## src/rtl/pipe_stage_buf_pkg.sv

```systemverilog
// Shared pipeline definitions: field widths, reset/handler PCs and the entry layout.
package cpu_pipe_pkg;

    localparam int          EXC_W      = 5;
    localparam int          SIDE_W     = 32;
    localparam logic [4:0]  EXC_NONE   = 5'd0;
    localparam logic [31:0] RESET_PC   = 32'h0000_3000;
    localparam logic [31:0] HANDLER_PC = 32'h0000_4180;

    typedef struct packed {
        logic [31:0]       instr;
        logic [31:0]       pc;
        logic [EXC_W-1:0]  exc;
        logic              slot;
        logic [SIDE_W-1:0] side;
        logic              valid;
    } pipe_entry_t;

    // Where the main entry is reloaded from in a given cycle.
    typedef enum logic [1:0] {
        SRC_IN      = 2'd0,
        SRC_SKID    = 2'd1,
        SRC_HANDLER = 2'd2
    } m_src_e;

endpackage

```

## src/rtl/pipe_stage_buf_if.sv

```systemverilog
// Valid/ready handshake bundle between two pipeline stages, plus redirect controls.
interface pipe_stage_buf_if #(
    parameter int SIDE_W = cpu_pipe_pkg::SIDE_W,
    parameter int EXC_W  = cpu_pipe_pkg::EXC_W
);
    logic              req;
    logic              flush;
    logic              in_valid;
    logic              in_ready;
    logic [31:0]       in_instr;
    logic [31:0]       in_pc;
    logic [EXC_W-1:0]  in_exc;
    logic              in_slot;
    logic [SIDE_W-1:0] in_side;
    logic              out_valid;
    logic              out_ready;
    logic [31:0]       out_instr;
    logic [31:0]       out_pc;
    logic [EXC_W-1:0]  out_exc;
    logic              out_slot;
    logic [SIDE_W-1:0] out_side;
    logic [1:0]        occ;

    modport master (
        output req, flush, in_valid, in_instr, in_pc, in_exc, in_slot, in_side, out_ready,
        input  in_ready, out_valid, out_instr, out_pc, out_exc, out_slot, out_side, occ
    );

    modport slave (
        input  req, flush, in_valid, in_instr, in_pc, in_exc, in_slot, in_side, out_ready,
        output in_ready, out_valid, out_instr, out_pc, out_exc, out_slot, out_side, occ
    );
endinterface

```

## src/rtl/pipe_stage_buf_entry_reg.sv

```systemverilog
// One pipeline entry register with load, bubble-load and valid-clear controls.
module pipe_entry_reg
    import cpu_pipe_pkg::*;
#(
    parameter int          SIDE_W   = 32,
    parameter int          EXC_W    = 5,
    parameter logic [31:0] RESET_PC = 32'h0000_3000
) (
    input  logic              clk,
    input  logic              rst_n,
    input  logic              load,
    input  logic              bubble,
    input  logic              clear,
    input  logic [31:0]       d_instr,
    input  logic [31:0]       d_pc,
    input  logic [EXC_W-1:0]  d_exc,
    input  logic              d_slot,
    input  logic [SIDE_W-1:0] d_side,
    output logic              q_valid,
    output logic [31:0]       q_instr,
    output logic [31:0]       q_pc,
    output logic [EXC_W-1:0]  q_exc,
    output logic              q_slot,
    output logic [SIDE_W-1:0] q_side
);

    // Bubbles keep pc/slot so a nullified slot still traces back to its PC.
    always_ff @(posedge clk) begin
        if (!rst_n) begin
            q_valid <= 1'b0;
            q_instr <= '0;
            q_pc    <= RESET_PC;
            q_exc   <= EXC_W'(EXC_NONE);
            q_slot  <= 1'b0;
            q_side  <= '0;
        end else if (load) begin
            q_valid <= 1'b1;
            q_pc    <= d_pc;
            q_slot  <= d_slot;
            q_instr <= bubble ? 32'd0 : d_instr;
            q_exc   <= bubble ? EXC_W'(EXC_NONE) : d_exc;
            q_side  <= bubble ? '0 : d_side;
        end else if (clear) begin
            q_valid <= 1'b0;
        end
    end

endmodule

```

## src/rtl/pipe_stage_buf.sv

```systemverilog
// Two-entry elastic pipeline register (main + skid) with flush-to-bubble and exception redirect.
module pipe_stage_buf
    import cpu_pipe_pkg::*;
#(
    parameter int          SIDE_W     = 32,
    parameter int          EXC_W      = 5,
    parameter logic [31:0] RESET_PC   = 32'h0000_3000,
    parameter logic [31:0] HANDLER_PC = 32'h0000_4180
) (
    input  logic           clk,
    input  logic           rst_n,
    pipe_stage_buf_if.slave bus
);

    logic              m_valid, s_valid;
    logic [31:0]       s_instr, s_pc;
    logic [EXC_W-1:0]  s_exc;
    logic              s_slot;
    logic [SIDE_W-1:0] s_side;

    logic              accept, drain;
    logic              m_load, m_bubble, m_clear;
    logic              s_load, s_clear;
    m_src_e            m_src;
    logic [31:0]       m_d_instr, m_d_pc;
    logic [EXC_W-1:0]  m_d_exc;
    logic              m_d_slot;
    logic [SIDE_W-1:0] m_d_side;
    logic              m_valid_nxt, s_valid_nxt;
    logic [1:0]        occ_q;

    assign bus.in_ready  = ~s_valid;
    assign bus.out_valid = m_valid;
    assign bus.occ       = occ_q;
    assign accept        = bus.in_valid & ~s_valid;
    assign drain         = m_valid & bus.out_ready;

    always_comb begin
        m_load   = 1'b0;
        m_bubble = 1'b0;
        m_clear  = 1'b0;
        m_src    = SRC_IN;
        s_load   = 1'b0;
        s_clear  = 1'b0;
        if (bus.req) begin
            s_clear  = 1'b1;
            m_load   = 1'b1;
            m_bubble = 1'b1;
            m_src    = SRC_HANDLER;
        end else if (drain && s_valid) begin
            // S already holds a bubble-formatted entry if it was flushed on entry.
            m_load  = 1'b1;
            m_src   = SRC_SKID;
            s_clear = 1'b1;
        end else if (drain || !m_valid) begin
            m_load   = accept;
            m_bubble = bus.flush;
            m_clear  = ~accept;
        end else if (accept) begin
            s_load = 1'b1;
        end
    end

    always_comb begin
        m_d_instr = bus.in_instr;
        m_d_pc    = bus.in_pc;
        m_d_exc   = bus.in_exc;
        m_d_slot  = bus.in_slot;
        m_d_side  = bus.in_side;
        case (m_src)
            SRC_SKID: begin
                m_d_instr = s_instr;
                m_d_pc    = s_pc;
                m_d_exc   = s_exc;
                m_d_slot  = s_slot;
                m_d_side  = s_side;
            end
            SRC_HANDLER: begin
                m_d_pc   = HANDLER_PC;
                m_d_slot = 1'b0;
            end
            default: ;
        endcase
    end

    assign m_valid_nxt = m_load | (m_valid & ~m_clear);
    assign s_valid_nxt = s_load | (s_valid & ~s_clear);

    always_ff @(posedge clk) begin
        if (!rst_n) occ_q <= 2'd0;
        else        occ_q <= {1'b0, m_valid_nxt} + {1'b0, s_valid_nxt};
    end

    pipe_entry_reg #(.SIDE_W(SIDE_W), .EXC_W(EXC_W), .RESET_PC(RESET_PC)) u_main (
        .clk     (clk),
        .rst_n   (rst_n),
        .load    (m_load),
        .bubble  (m_bubble),
        .clear   (m_clear),
        .d_instr (m_d_instr),
        .d_pc    (m_d_pc),
        .d_exc   (m_d_exc),
        .d_slot  (m_d_slot),
        .d_side  (m_d_side),
        .q_valid (m_valid),
        .q_instr (bus.out_instr),
        .q_pc    (bus.out_pc),
        .q_exc   (bus.out_exc),
        .q_slot  (bus.out_slot),
        .q_side  (bus.out_side)
    );

    pipe_entry_reg #(.SIDE_W(SIDE_W), .EXC_W(EXC_W), .RESET_PC(RESET_PC)) u_skid (
        .clk     (clk),
        .rst_n   (rst_n),
        .load    (s_load),
        .bubble  (bus.flush),
        .clear   (s_clear),
        .d_instr (bus.in_instr),
        .d_pc    (bus.in_pc),
        .d_exc   (bus.in_exc),
        .d_slot  (bus.in_slot),
        .d_side  (bus.in_side),
        .q_valid (s_valid),
        .q_instr (s_instr),
        .q_pc    (s_pc),
        .q_exc   (s_exc),
        .q_slot  (s_slot),
        .q_side  (s_side)
    );

endmodule
```

## src/flat_wrapper.sv

```systemverilog
// flat-port wrapper written by rule: the top's interface ports become plain ports
module pipe_stage_buf_flat import cpu_pipe_pkg::*;
#(
    parameter int          SIDE_W     = 32,
    parameter int          EXC_W      = 5,
    parameter logic [31:0] RESET_PC   = 32'h0000_3000,
    parameter logic [31:0] HANDLER_PC = 32'h0000_4180
)
  (clk, rst_n, bus_req, bus_flush, bus_in_valid, bus_in_instr, bus_in_pc, bus_in_exc, bus_in_slot, bus_in_side, bus_out_ready, bus_in_ready, bus_out_valid, bus_out_instr, bus_out_pc, bus_out_exc, bus_out_slot, bus_out_side, bus_occ);
  pipe_stage_buf_if #(.SIDE_W(SIDE_W), .EXC_W(EXC_W)) bus_i ();
  input  logic clk;
  input  logic rst_n;
  input wire logic [$bits(bus_i.req)-1:0] bus_req;
  input wire logic [$bits(bus_i.flush)-1:0] bus_flush;
  input wire logic [$bits(bus_i.in_valid)-1:0] bus_in_valid;
  input wire logic [$bits(bus_i.in_instr)-1:0] bus_in_instr;
  input wire logic [$bits(bus_i.in_pc)-1:0] bus_in_pc;
  input wire logic [$bits(bus_i.in_exc)-1:0] bus_in_exc;
  input wire logic [$bits(bus_i.in_slot)-1:0] bus_in_slot;
  input wire logic [$bits(bus_i.in_side)-1:0] bus_in_side;
  input wire logic [$bits(bus_i.out_ready)-1:0] bus_out_ready;
  output wire logic [$bits(bus_i.in_ready)-1:0] bus_in_ready;
  output wire logic [$bits(bus_i.out_valid)-1:0] bus_out_valid;
  output wire logic [$bits(bus_i.out_instr)-1:0] bus_out_instr;
  output wire logic [$bits(bus_i.out_pc)-1:0] bus_out_pc;
  output wire logic [$bits(bus_i.out_exc)-1:0] bus_out_exc;
  output wire logic [$bits(bus_i.out_slot)-1:0] bus_out_slot;
  output wire logic [$bits(bus_i.out_side)-1:0] bus_out_side;
  output wire logic [$bits(bus_i.occ)-1:0] bus_occ;
  assign bus_i.req = bus_req;
  assign bus_i.flush = bus_flush;
  assign bus_i.in_valid = bus_in_valid;
  assign bus_i.in_instr = bus_in_instr;
  assign bus_i.in_pc = bus_in_pc;
  assign bus_i.in_exc = bus_in_exc;
  assign bus_i.in_slot = bus_in_slot;
  assign bus_i.in_side = bus_in_side;
  assign bus_i.out_ready = bus_out_ready;
  assign bus_in_ready = bus_i.in_ready;
  assign bus_out_valid = bus_i.out_valid;
  assign bus_out_instr = bus_i.out_instr;
  assign bus_out_pc = bus_i.out_pc;
  assign bus_out_exc = bus_i.out_exc;
  assign bus_out_slot = bus_i.out_slot;
  assign bus_out_side = bus_i.out_side;
  assign bus_occ = bus_i.occ;
  pipe_stage_buf #(.SIDE_W(SIDE_W), .EXC_W(EXC_W), .RESET_PC(RESET_PC), .HANDLER_PC(HANDLER_PC)) u_core (.clk(clk), .rst_n(rst_n), .bus(bus_i));
endmodule
```

## config.mk

```make
export PLATFORM = asap7
export DESIGN_NAME = pipe_stage_buf_flat
export DESIGN_NICKNAME = d
export VERILOG_FILES = /design/src/rtl/pipe_stage_buf_pkg.sv /design/src/rtl/pipe_stage_buf_if.sv /design/src/rtl/pipe_stage_buf_entry_reg.sv /design/src/rtl/pipe_stage_buf.sv /design/src/flat_wrapper.sv
export SDC_FILE = /design/constraint.sdc
export NUM_CORES = 1
export LEC_CHECK = 0
export ABC_AREA = 0
export BUFFER_PORTS_ARGS = -buffer_cell BUFx2_ASAP7_75t_R
export CORE_UTILIZATION = 29
export CORNER = TC
export DETAILED_ROUTE_END_ITERATION = 10
export GPL_ROUTABILITY_DRIVEN = 0
export HOLD_SLACK_MARGIN = 5.0
export SYNTH_ARGS = -nofsm -noshare
export SYNTH_HDL_FRONTEND = slang
export SYNTH_SLANG_ARGS = --single-unit
```

## constraint.sdc

```tcl
# times in ps, capacitances in fF
create_clock -name clk -period 320 [get_ports clk]
set_input_delay 64 -clock clk [delete_from_list [all_inputs] [get_ports clk]]
set_output_delay 64 -clock clk [all_outputs]
set_load 10 [all_outputs]
```

==> impl_results.md, run 1 <==
* Routed via count at a little over 10,000
* Worst EP required at between 300 and 400 ps
* Worst slew pin tran at 192 ps
* TritonCTS buffer count at 14
* Critical path cell sequence: NOR3x1 > AND3x2 > BUFx24 > AND3x1 > OA21x2
* Layout Nets at 1,381
* Fin crit share at 98.7%
* Total placed cells including tap cells at around 1,400
* Area Growth Syn to Fin at 15.2%
* Final wirelength at approximately 3500 um
* Number of port buffers at 213
* Arrival @ worst endpoint at ~380 ps
* Worst Skew at about 7.4 ps
* Main combinational cell family by area after synthesis: compound AO/OA/AOI/OAI gates
* Commonest cells after routing, fill and taps aside: 213 x BUFx2, 206 x DFFHQNx1, 180 x INVx1
* Net Count, Synth at between 1,000 and 1,500
* Net switching power at about 0.45 mW
* I/O Pins at 214
* Die ar. at slightly below 600 sq um
* Initial Util at around 29%
* Clock-pin transition on the worst setup and hold timing paths at approximately 17 ps
* Post-synth cell types at 29
* Drt wl/cell at 2.40 um
* Worst Setup End Kind: flop
* Total GRT Usage at 6.98%
* Post-synthesis xor/xnor area fraction at 0.113%
* CTS tree: done
* Multi-input logic area at approximately 64 sq um
* Clk sinks at 208
* Pwr dens at just over 10,000 mW/mm^2
* DRC Markers at 0
* Startpoint Class: flop
* Post-Synthesis Cell Area at approximately 140 sq um
* Max IR drop VDD at 6.88 mV
* Compound-cell area share of the yosys netlist at between 20% and 30%
* CP Buf/Inv Count at 1
* Crit path max fanout at 67
* Ys Warns at 1
* Register bit total from synthesis at roughly 210
* Final Hold Viols at 0
* Critical path's top delay family: simple AND/OR/NAND/NOR gates
* CP max-delay cell: DFFHQNx2
* Clock share of power at between 30% and 40%
* Global-route wire length before repair at around 5300 um
* Pleak at approximately 150 nW
* Root Buffer: BUFx8
* Final min period at between 300 and 400 ps
* Final instance area at between 150 and 200 sq um
* Hpwl dp at between 2000 and 2500 um
* Total negative slack at 0 ps
* Most common cell after layout, fill and taps aside: BUFx2
* Die X-Extent at about 24 um
* Total grt overflow at 0
* Placed cell area at 157 sq um
* Pin count of the biggest net entering global routing at 98
* CORE AREA at 483 sq um
* Max frequency at around 3200 MHz
* Final Max Tran Viols at 0
* Fill count at 2,226
* Row cnt at just over 80
* Setup violations, final at 0
* Critical Setup Path Class: reg -> reg
* Iter 0 DRT Violations at roughly 220
* Sw Share at between 20% and 30%
* Share of layout cells above drive strength 1 at 39.0%
* Pint at 1.23 mW
* Clock latency on the worst-skew pair at 84 ps
* Post-route non-filler standard cell count at about 1,400
* Main synth FF type: DFFHQNx1
* CTS H-tree lvls at 1
* Max_cap viols at 0
* Hold Crit Class: in -> reg
* Die H at 24.1 um
* Fraction of registers with async set/reset at 0%
* Sequential Area at 60.7 sq um
* Combinational share of power at between 10% and 20%
* Vias in the first global route at slightly below 10,000
* Sequential share of power at approximately half
* Status: complete, no violations
* Worst slew margin relative to its limit at ~40%
* Sequential area share after synthesis at a little over two fifths
* Max Root-Sink Buffers at 3
* ANT nets after route at 0
* Simple-gate share of the synthesized area at 21.0%
* Unrepaired setup endpoints after global routing: false
* Adder-cell share of the synthesized area at 0%
* N_diodes at 0
* Via density at ~7.2
* TritonRoute pass-1 iters at 4
* Cells after Synth at 1,114
* CP max stage delay at 83 ps
* Cts hold-fix bufs at 0
* Syn Area/Cell at 0.127 sq um
[kinds of logic (layout without fill, tap and decap cells)]
kind of cell / count (synthesis) / in the layout
XOR/XNOR: 1 / 1
flip-flops: 208 / 208
AND/OR/NAND/NOR: 325 / 325
buffers and inverters: 288 / 454
AO/OA/AOI/OAI: 292 / 292
[synth_stat cells (all sizes together), types with 2 or more instances]
cell / instances / area, sq um
OR4: 75 / 7.65
OR3: 2 / 0.175
OA211: 35 / 4.08
OAI22: 69 / 10.1
BUF: 103 / 9.40
AO21: 9 / 0.787
AND3: 74 / 6.49
OA21: 148 / 15.1
NAND2: 64 / 5.60
NOR2: 72 / 6.36
INV: 185 / 8.15
AND2: 2 / 0.175
AO221: 2 / 0.292
AO32: 28 / 3.27
OR2: 34 / 3.06
DFFHQN: 208 / 60.7
[layout make-up]
| cell class | instances | area share, % |
|---|---|---|
| clock inverter | 3 | 0.384 |
| tap | 162 | 2.89 |
| timing repair buffer | 246 | 12.4 |
| inverter | 185 | 5.00 |
| sequential | 208 | 37.1 |
| multi-input combinational | 618 | 38.9 |
| clock buffer | 20 | 3.23 |
[stage by stage]
stage | setup slack (ps) | utilization, % | hold slack [ps] | power [mW]
2_1_floorplan | 11.1 | - | 50.4 | 1.01
6_report | 4.13 | 33.8 | 12.8 | 1.68
4_1_cts | 3.54 | 33.8 | 9.82 | 1.70
3_3_place_gp | 25.9 | 32.6 | 51.5 | 1.06
5_1_grt | 3.16 | 33.8 | 7.90 | 1.73
3_5_place_dp | 21.8 | 32.6 | 51.8 | 1.06
[routing by layer]
| metal | wire length (um) | GRT usage, % | vias to the layer above |
|---|---|---|---|
| M6 | 0 | 0 | 0 |
| M1 | - | - | 4062 |
| M7 | 0 | 0 | - |
| M5 | 152 | 2.00 | 0 |
| M4 | 331 | 2.57 | 137 |
| M2 | 1440 | 16.9 | 5598 |
| M3 | 1540 | 12.9 | 569 |
[flip-flops by register name, summed over array words and instances, names as in the netlist]
name                   count
u_core.u_main.q_instr     32
u_core.u_main.q_pc        32
u_core.u_main.q_side      32
u_core.u_skid.q_instr     32
u_core.u_skid.q_pc        32
u_core.u_skid.q_side      32
u_core.u_main.q_exc        5
u_core.u_skid.q_exc        5
u_core.bus.occ             2
u_core.u_main.q_slot       1
u_core.u_main.q_valid      1
u_core.u_skid.q_slot       1
u_core.u_skid.q_valid      1
[power by group through the flow]
stage	logic [mW]	clock network [mW]	registers, mW
2_1_floorplan	0.171	0	0.835
3_3_place_gp	0.223	0	0.837
3_5_place_dp	0.224	0	0.837
4_1_cts	0.225	0.661	0.812
5_1_grt	0.233	0.683	0.810
6_report	0.223	0.648	0.810
[what timing repair did]
| action | 4_1_cts | 5_1_grt |
|---|---|---|
| gates resized for setup | 4 | 1 |
| setup buffers | 0 | 1 |
| endpoints found under the setup margin | 1 | 11 |
[final timing paths]
check,end,cells after the start,startpoint,slack [ps]
hold / removal,u_core.u_skid.q_pc[1]$_SDFFE_PN0P_,2,bus_in_pc[1],13
setup / recovery,u_core.u_skid.q_side[4]$_SDFFE_PN0P_,5,u_core.u_main.q_valid$_SDFFE_PN0P_,4
setup reg to reg,u_core.u_skid.q_side[4]$_SDFFE_PN0P_,5,u_core.u_main.q_valid$_SDFFE_PN0P_,4
hold reg to reg,u_core.u_main.q_instr[27]$_SDFFE_PN0P_,1,u_core.u_main.q_instr[27]$_SDFFE_PN0P_,51
Note: power is estimated with default switching activity, not from simulation.
==> inputs of run 2 (changes only) <==
--- a/config.mk
+++ b/config.mk
@@ -7,6 +7,7 @@
 export LEC_CHECK = 0
 export ABC_AREA = 0
 export BUFFER_PORTS_ARGS = -buffer_cell BUFx2_ASAP7_75t_R
+export CORE_ASPECT_RATIO = 1.2
 export CORE_UTILIZATION = 29
 export CORNER = TC
 export DETAILED_ROUTE_END_ITERATION = 10
==> run 2 against run 1 <==
Against the previous run:
- largest power group unchanged
- flip-flop and latch count unchanged
- maximum frequency rose by 2.9%
- register-to-register slack improved by 9 ps
==> impl_results.md, run 2 (same netlist as run 1, synthesis figures left out) <==
* Status: complete, no violations
* CTS H-tree lvls at 1
* Initial Util at roughly 29%
* Total GRT Usage at about 7%
* Worst Skew at ~7 ps
* Layout Nets at about 1,400
* Startpoint Class: flop
* Dpl ws at ~20 ps
* Final wirelength at between 3000 and 4000 um
* Sequential share of power at around half
* Final Hold Viols at 0
* Fin util at about a third
* Clock-pin transition on the worst setup and hold timing paths at approximately 18 ps
* Pleak at roughly 150 nW
* Pwr dens at between 10,000 and 15,000 mW/mm^2
* M4 routed WL at between 400 and 500 um
* Tot Pwr at between 1.5 and 2 mW
* Total negative slack at 0 ps
* Number of port buffers at between 200 and 250
* Arrival @ worst endpoint at ~240 ps
* Startpoint of the worst hold path: bus_in_pc[6]
* Cts hold-fix bufs at 0
* Total grt overflow at 0
* Most common cell after layout, fill and taps aside: BUFx2
* Max IR drop VDD at 4.71 mV
* CTS tree: done
* Net switching power at 0.452 mW
* Routed via count at 10,400
* Final Worst Setup Slack at roughly 13 ps
* TritonRoute pass-1 iters at 4
* I/O Pins at 214
* Hpwl dp at 2310 um
* Die X-Extent at 22.2 um
* M3 routed WL at around 1600 um
* Worst Setup End Kind: output port
* M2 Routed Length at 1340 um
* ANT nets after route at 0
* Pin count of the biggest net entering global routing at just over 90
* Critical Setup Path Class: reg -> out
* Die H at 26.2 um
* Clock latency on the worst-skew pair at 83 ps
* Row cnt at 89
* Drt wl/cell at about 2.4 um
* Fin crit share at 96.0%
* Final Max Tran Viols at 0
* Max_cap viols at 0
* Combinational share of power at between 10% and 20%
* Commonest cells after routing, fill and taps aside: 214 x BUFx2, 207 x DFFHQNx1, 180 x INVx1
* Worst slew pin tran at around 120 ps
* Sw Share at 27.5%
* Clock share of power at a little under two fifths
* Final min period at between 300 and 400 ps
* TritonCTS buffer count at 14
* Setup violations, final at 0
* Max Root-Sink Buffers at 3
* Crit path max fanout at 18
* Iter 0 DRT Violations at about 180
* Fill count at about 2,300
* Vias in the first global route at around 9,700
* DRC Markers at 0
* Worst slew margin relative to its limit at between 60% and 70%
* Unrepaired setup endpoints after global routing: false
* CORE AREA at ~480 sq um
* Max frequency at around 3300 MHz
* Via density at 7.09
* Worst r2r src: u_core.u_main.q_valid$_SDFFE_PN0P_
* Root Buffer: BUFx8
* Area Growth Syn to Fin at 15.3%
* N_diodes at 0
* Pint at between 1 and 1.5 mW
* Worst EP required at 256 ps
* Global-route wire length before repair at ~5200 um
* Clk sinks at roughly 210
* Critical Path Start: u_core.u_skid.q_valid$_SDFFE_PN0P_
* Die ar. at just under 600 sq um
* Share of layout cells above drive strength 1 at between 30% and 40%
* Hold Crit Class: in -> reg
## run 2: changes by cell type in the layout (fill, tap and decap cells not counted), sizes merged
cell,before,now
INV,187,190
BUF,266,270
## run 2: stage by stage
step	cells	cell area (sq um)	hold WS, ps
finish	1465	164	13.1
global route	1465	164	7.68
CTS	1465	164	6.84
detailed placement	1441	158	51.9
global placement	1441	158	51.6
floorplan	1114	142	50.4
## run 2: path summary, 6_finish.rpt
| kind | to | slack [ps] | cells after the start |
|---|---|---|---|
| max | bus_in_ready | 13 | 2 |
| min | u_core.u_skid.q_pc[6]$_SDFFE_PN0P_ | 13 | 2 |
| max reg2reg | u_core.u_main.q_side[6]$_SDFFE_PN0P_ | 13 | 5 |
| min reg2reg | u_core.u_main.q_instr[26]$_SDFFE_PN0P_ | 52 | 1 |
## run 2: routing by layer
layer	global-route usage (%)	up-vias	share of wire [%]
M1	-	4075	-
M2	15.7	5600	39
M3	13.4	608	46
M4	2.97	110	12
M5	1.82	0	3.6
M6	0	0	0
M7	0	-	0
## run 2: cell type report
type	count	area, sq um	area share [%]
Sequential cell	208	60.7	37.1
Tap cell	178	5.19	3.17
Clock inverter	6	0.860	0.526
Timing Repair Buffer	252	20.4	12.5
Multi-Input combinational cell	618	63.7	38.9
Clock buffer	18	4.59	2.81
Inverter	185	8.18	5.00
## run 2: power by group through the flow
| stage | Clock (mW) | Combinational (mW) | Sequential [mW] |
|---|---|---|---|
| 4_1_cts | 0.622 | 0.227 | 0.811 |
| 6_report | 0.612 | 0.224 | 0.810 |
| 3_3_place_gp | 0 | 0.226 | 0.837 |
| 5_1_grt | 0.645 | 0.234 | 0.809 |
| 3_5_place_dp | 0 | 0.226 | 0.837 |
| 2_1_floorplan | 0 | 0.171 | 0.835 |
## run 2: critical path, stage by stage, from the launching register on
cell and delay [ps]:
DFFHQNx2 80, BUFx4f 40, BUFx3 37
## run 2: what timing repair did
item | in CTS | in global routing
gates resized for setup | 1 | 1
setup buffers | 0 | 0
endpoints found under the setup margin | 1 | 1
==> inputs of run 3 (changes only) <==
--- a/config.mk
+++ b/config.mk
@@ -7,7 +7,7 @@
 export LEC_CHECK = 0
 export ABC_AREA = 0
 export BUFFER_PORTS_ARGS = -buffer_cell BUFx2_ASAP7_75t_R
-export CORE_ASPECT_RATIO = 1.2
+export CORE_MARGIN = 0.5
 export CORE_UTILIZATION = 29
 export CORNER = TC
 export DETAILED_ROUTE_END_ITERATION = 10
==> run 3 against run 2 <==
Against the previous run:
- sequential power hardly changed
- worst setup slack got worse by 5.0 ps
- combinational power barely moved
- critical path type is now reg -> reg
- critical endpoint is now u_core.u_skid.q_pc[14]$_SDFFE_PN0P_
- largest cell class unchanged
==> impl_results.md, run 3 (same netlist as run 1, synthesis figures left out) <==
* Die H at ~23 um
* Unrepaired setup endpoints after global routing: false
* Placed cell area at roughly 160 sq um
* Share of layout cells above drive strength 1 at about 39%
* Worst Setup End Kind: flop
* Setup violations, final at 0
* Max IR drop VDD at about 6.3 mV
* Most common cell after layout, fill and taps aside: BUFx2
* Layout Nets at around 1,400
* Tot Pwr at between 1.5 and 2 mW
* Clk sinks at roughly 210
* Total placed cells including tap cells at between 1,000 and 1,500
* ANT nets after route at 0
* Routed via count at 10,400
* Final wirelength at about 3400 um
* Initial Util at 29.4%
* Number of port buffers at 213
* Status: complete, no violations
* Global-route wire length before repair at between 5000 and 6000 um
* Iter 0 DRT Violations at between 200 and 250
* Total grt overflow at 0
* Die X-Extent at 23.1 um
* I/O Pins at about 210
* Post-route non-filler standard cell count at between 1,000 and 1,500
* Final Hold Viols at 0
* Clock-pin transition on the worst setup and hold timing paths at 22 ps
* Pin count of the biggest net entering global routing at between 100 and 150
* Total negative slack at 0 ps
* Fin crit share at 97.5%
* R2r setup slk at between 7 and 8 ps
* TritonCTS buffer count at 14
* Dpl ws at between 20 and 30 ps
* CTS H-tree lvls at 1
* CTS tree: done
* Total GRT Usage at 7.39%
* Critical Setup Path Class: reg -> reg
* Via density at around 7.2
* Drt wl/cell at about 2.3 um
* Worst Skew at between 6 and 7 ps
* Hold Crit Class: in -> reg
* Crit path max fanout at 63
* Hpwl dp at between 2000 and 2500 um
* TritonRoute pass-1 iters at 4
* Commonest cells after routing, fill and taps aside: 216 x BUFx2, 206 x DFFHQNx1, 180 x INVx1
* Final Max Tran Viols at 0
* CORE AREA at slightly below 500 sq um
* Max_cap viols at 0
* Final instance area at around 160 sq um
* DRC Markers at 0
* Arrival @ worst endpoint at between 300 and 400 ps
* Final Worst Setup Slack at 7.94 ps
* Pleak at approximately 150 nW
* Worst EP required at approximately 400 ps
* Pwr dens at around 10,000 mW/mm^2
* Vias in the first global route at a little under 10,000
* Max Root-Sink Buffers at 3
* Worst slew pin tran at slightly below 200 ps
* Worst slew margin relative to its limit at 39.8%
* Final min period at ~310 ps
* N_diodes at 0
* Clock latency on the worst-skew pair at approximately 82 ps
* Max frequency at approximately 3200 MHz
* Die ar. at 534 sq um
* Root Buffer: BUFx8
* Area Growth Syn to Fin at 14.5%
* Startpoint Class: flop
* Row cnt at 81
run 3: cell type report:
class	instances	area, sq um
clock inverter	6	0.816
inverter	185	8.18
clock buffer	18	4.72
sequential	208	60.7
multi-input combinational	618	63.7
tap	162	4.72
timing repair buffer	243	19.7
fill	2188	319
run 3: power by group:
part | internal, mW | switching, mW | total, mW | leakage [nW]
Clock | 0.321 | 0.303 | 0.624 | 8.12
Combinational | 0.0833 | 0.139 | 0.222 | 98.2
Sequential | 0.796 | 0.0130 | 0.809 | 45.9
run 3: timing repair:
| item | in CTS | in global routing |
|---|---|---|
| setup buffers | 0 | 1 |
| gates resized for setup | 5 | 2 |
| hold buffers | 0 | 3 |
| endpoints found under the setup margin | 1 | 4 |
| endpoints found under the hold margin | 0 | 5 |
run 3: critical path: stages (launching register included):
cell      delay (ps)
DFFHQNx2          83
OR2x6             40
OR4x1             42
BUFx10            35
OR2x2             42
OA211x2           35
run 3: worst paths after layout:
kind,start,end,cells past startpoint
min,bus_in_pc[18],u_core.u_skid.q_pc[18]$_SDFFE_PN0P_,2
min reg2reg,u_core.u_main.q_side[23]$_SDFFE_PN0P_,u_core.u_main.q_side[23]$_SDFFE_PN0P_,1
max,u_core.u_main.q_valid$_SDFFE_PN0P_,u_core.u_skid.q_pc[14]$_SDFFE_PN0P_,5
max reg2reg,u_core.u_main.q_valid$_SDFFE_PN0P_,u_core.u_skid.q_pc[14]$_SDFFE_PN0P_,5
run 3: metal layers:
metal,wire [um],GRT usage [%]
M7,0,0
M3,1520,14.1
M6,0,0
M5,119,1.83
M4,338,2.83
M2,1390,17.5
run 3: metrics by stage:
step / hold WS (ps) / utilization [%]
5_1_grt: 5.35 / 33.7
3_3_place_gp: 51.5 / 32.5
2_1_floorplan: 50.4 / -
4_1_cts: 5.63 / 33.6
6_report: 11.1 / 33.7
3_5_place_dp: 51.9 / 32.5
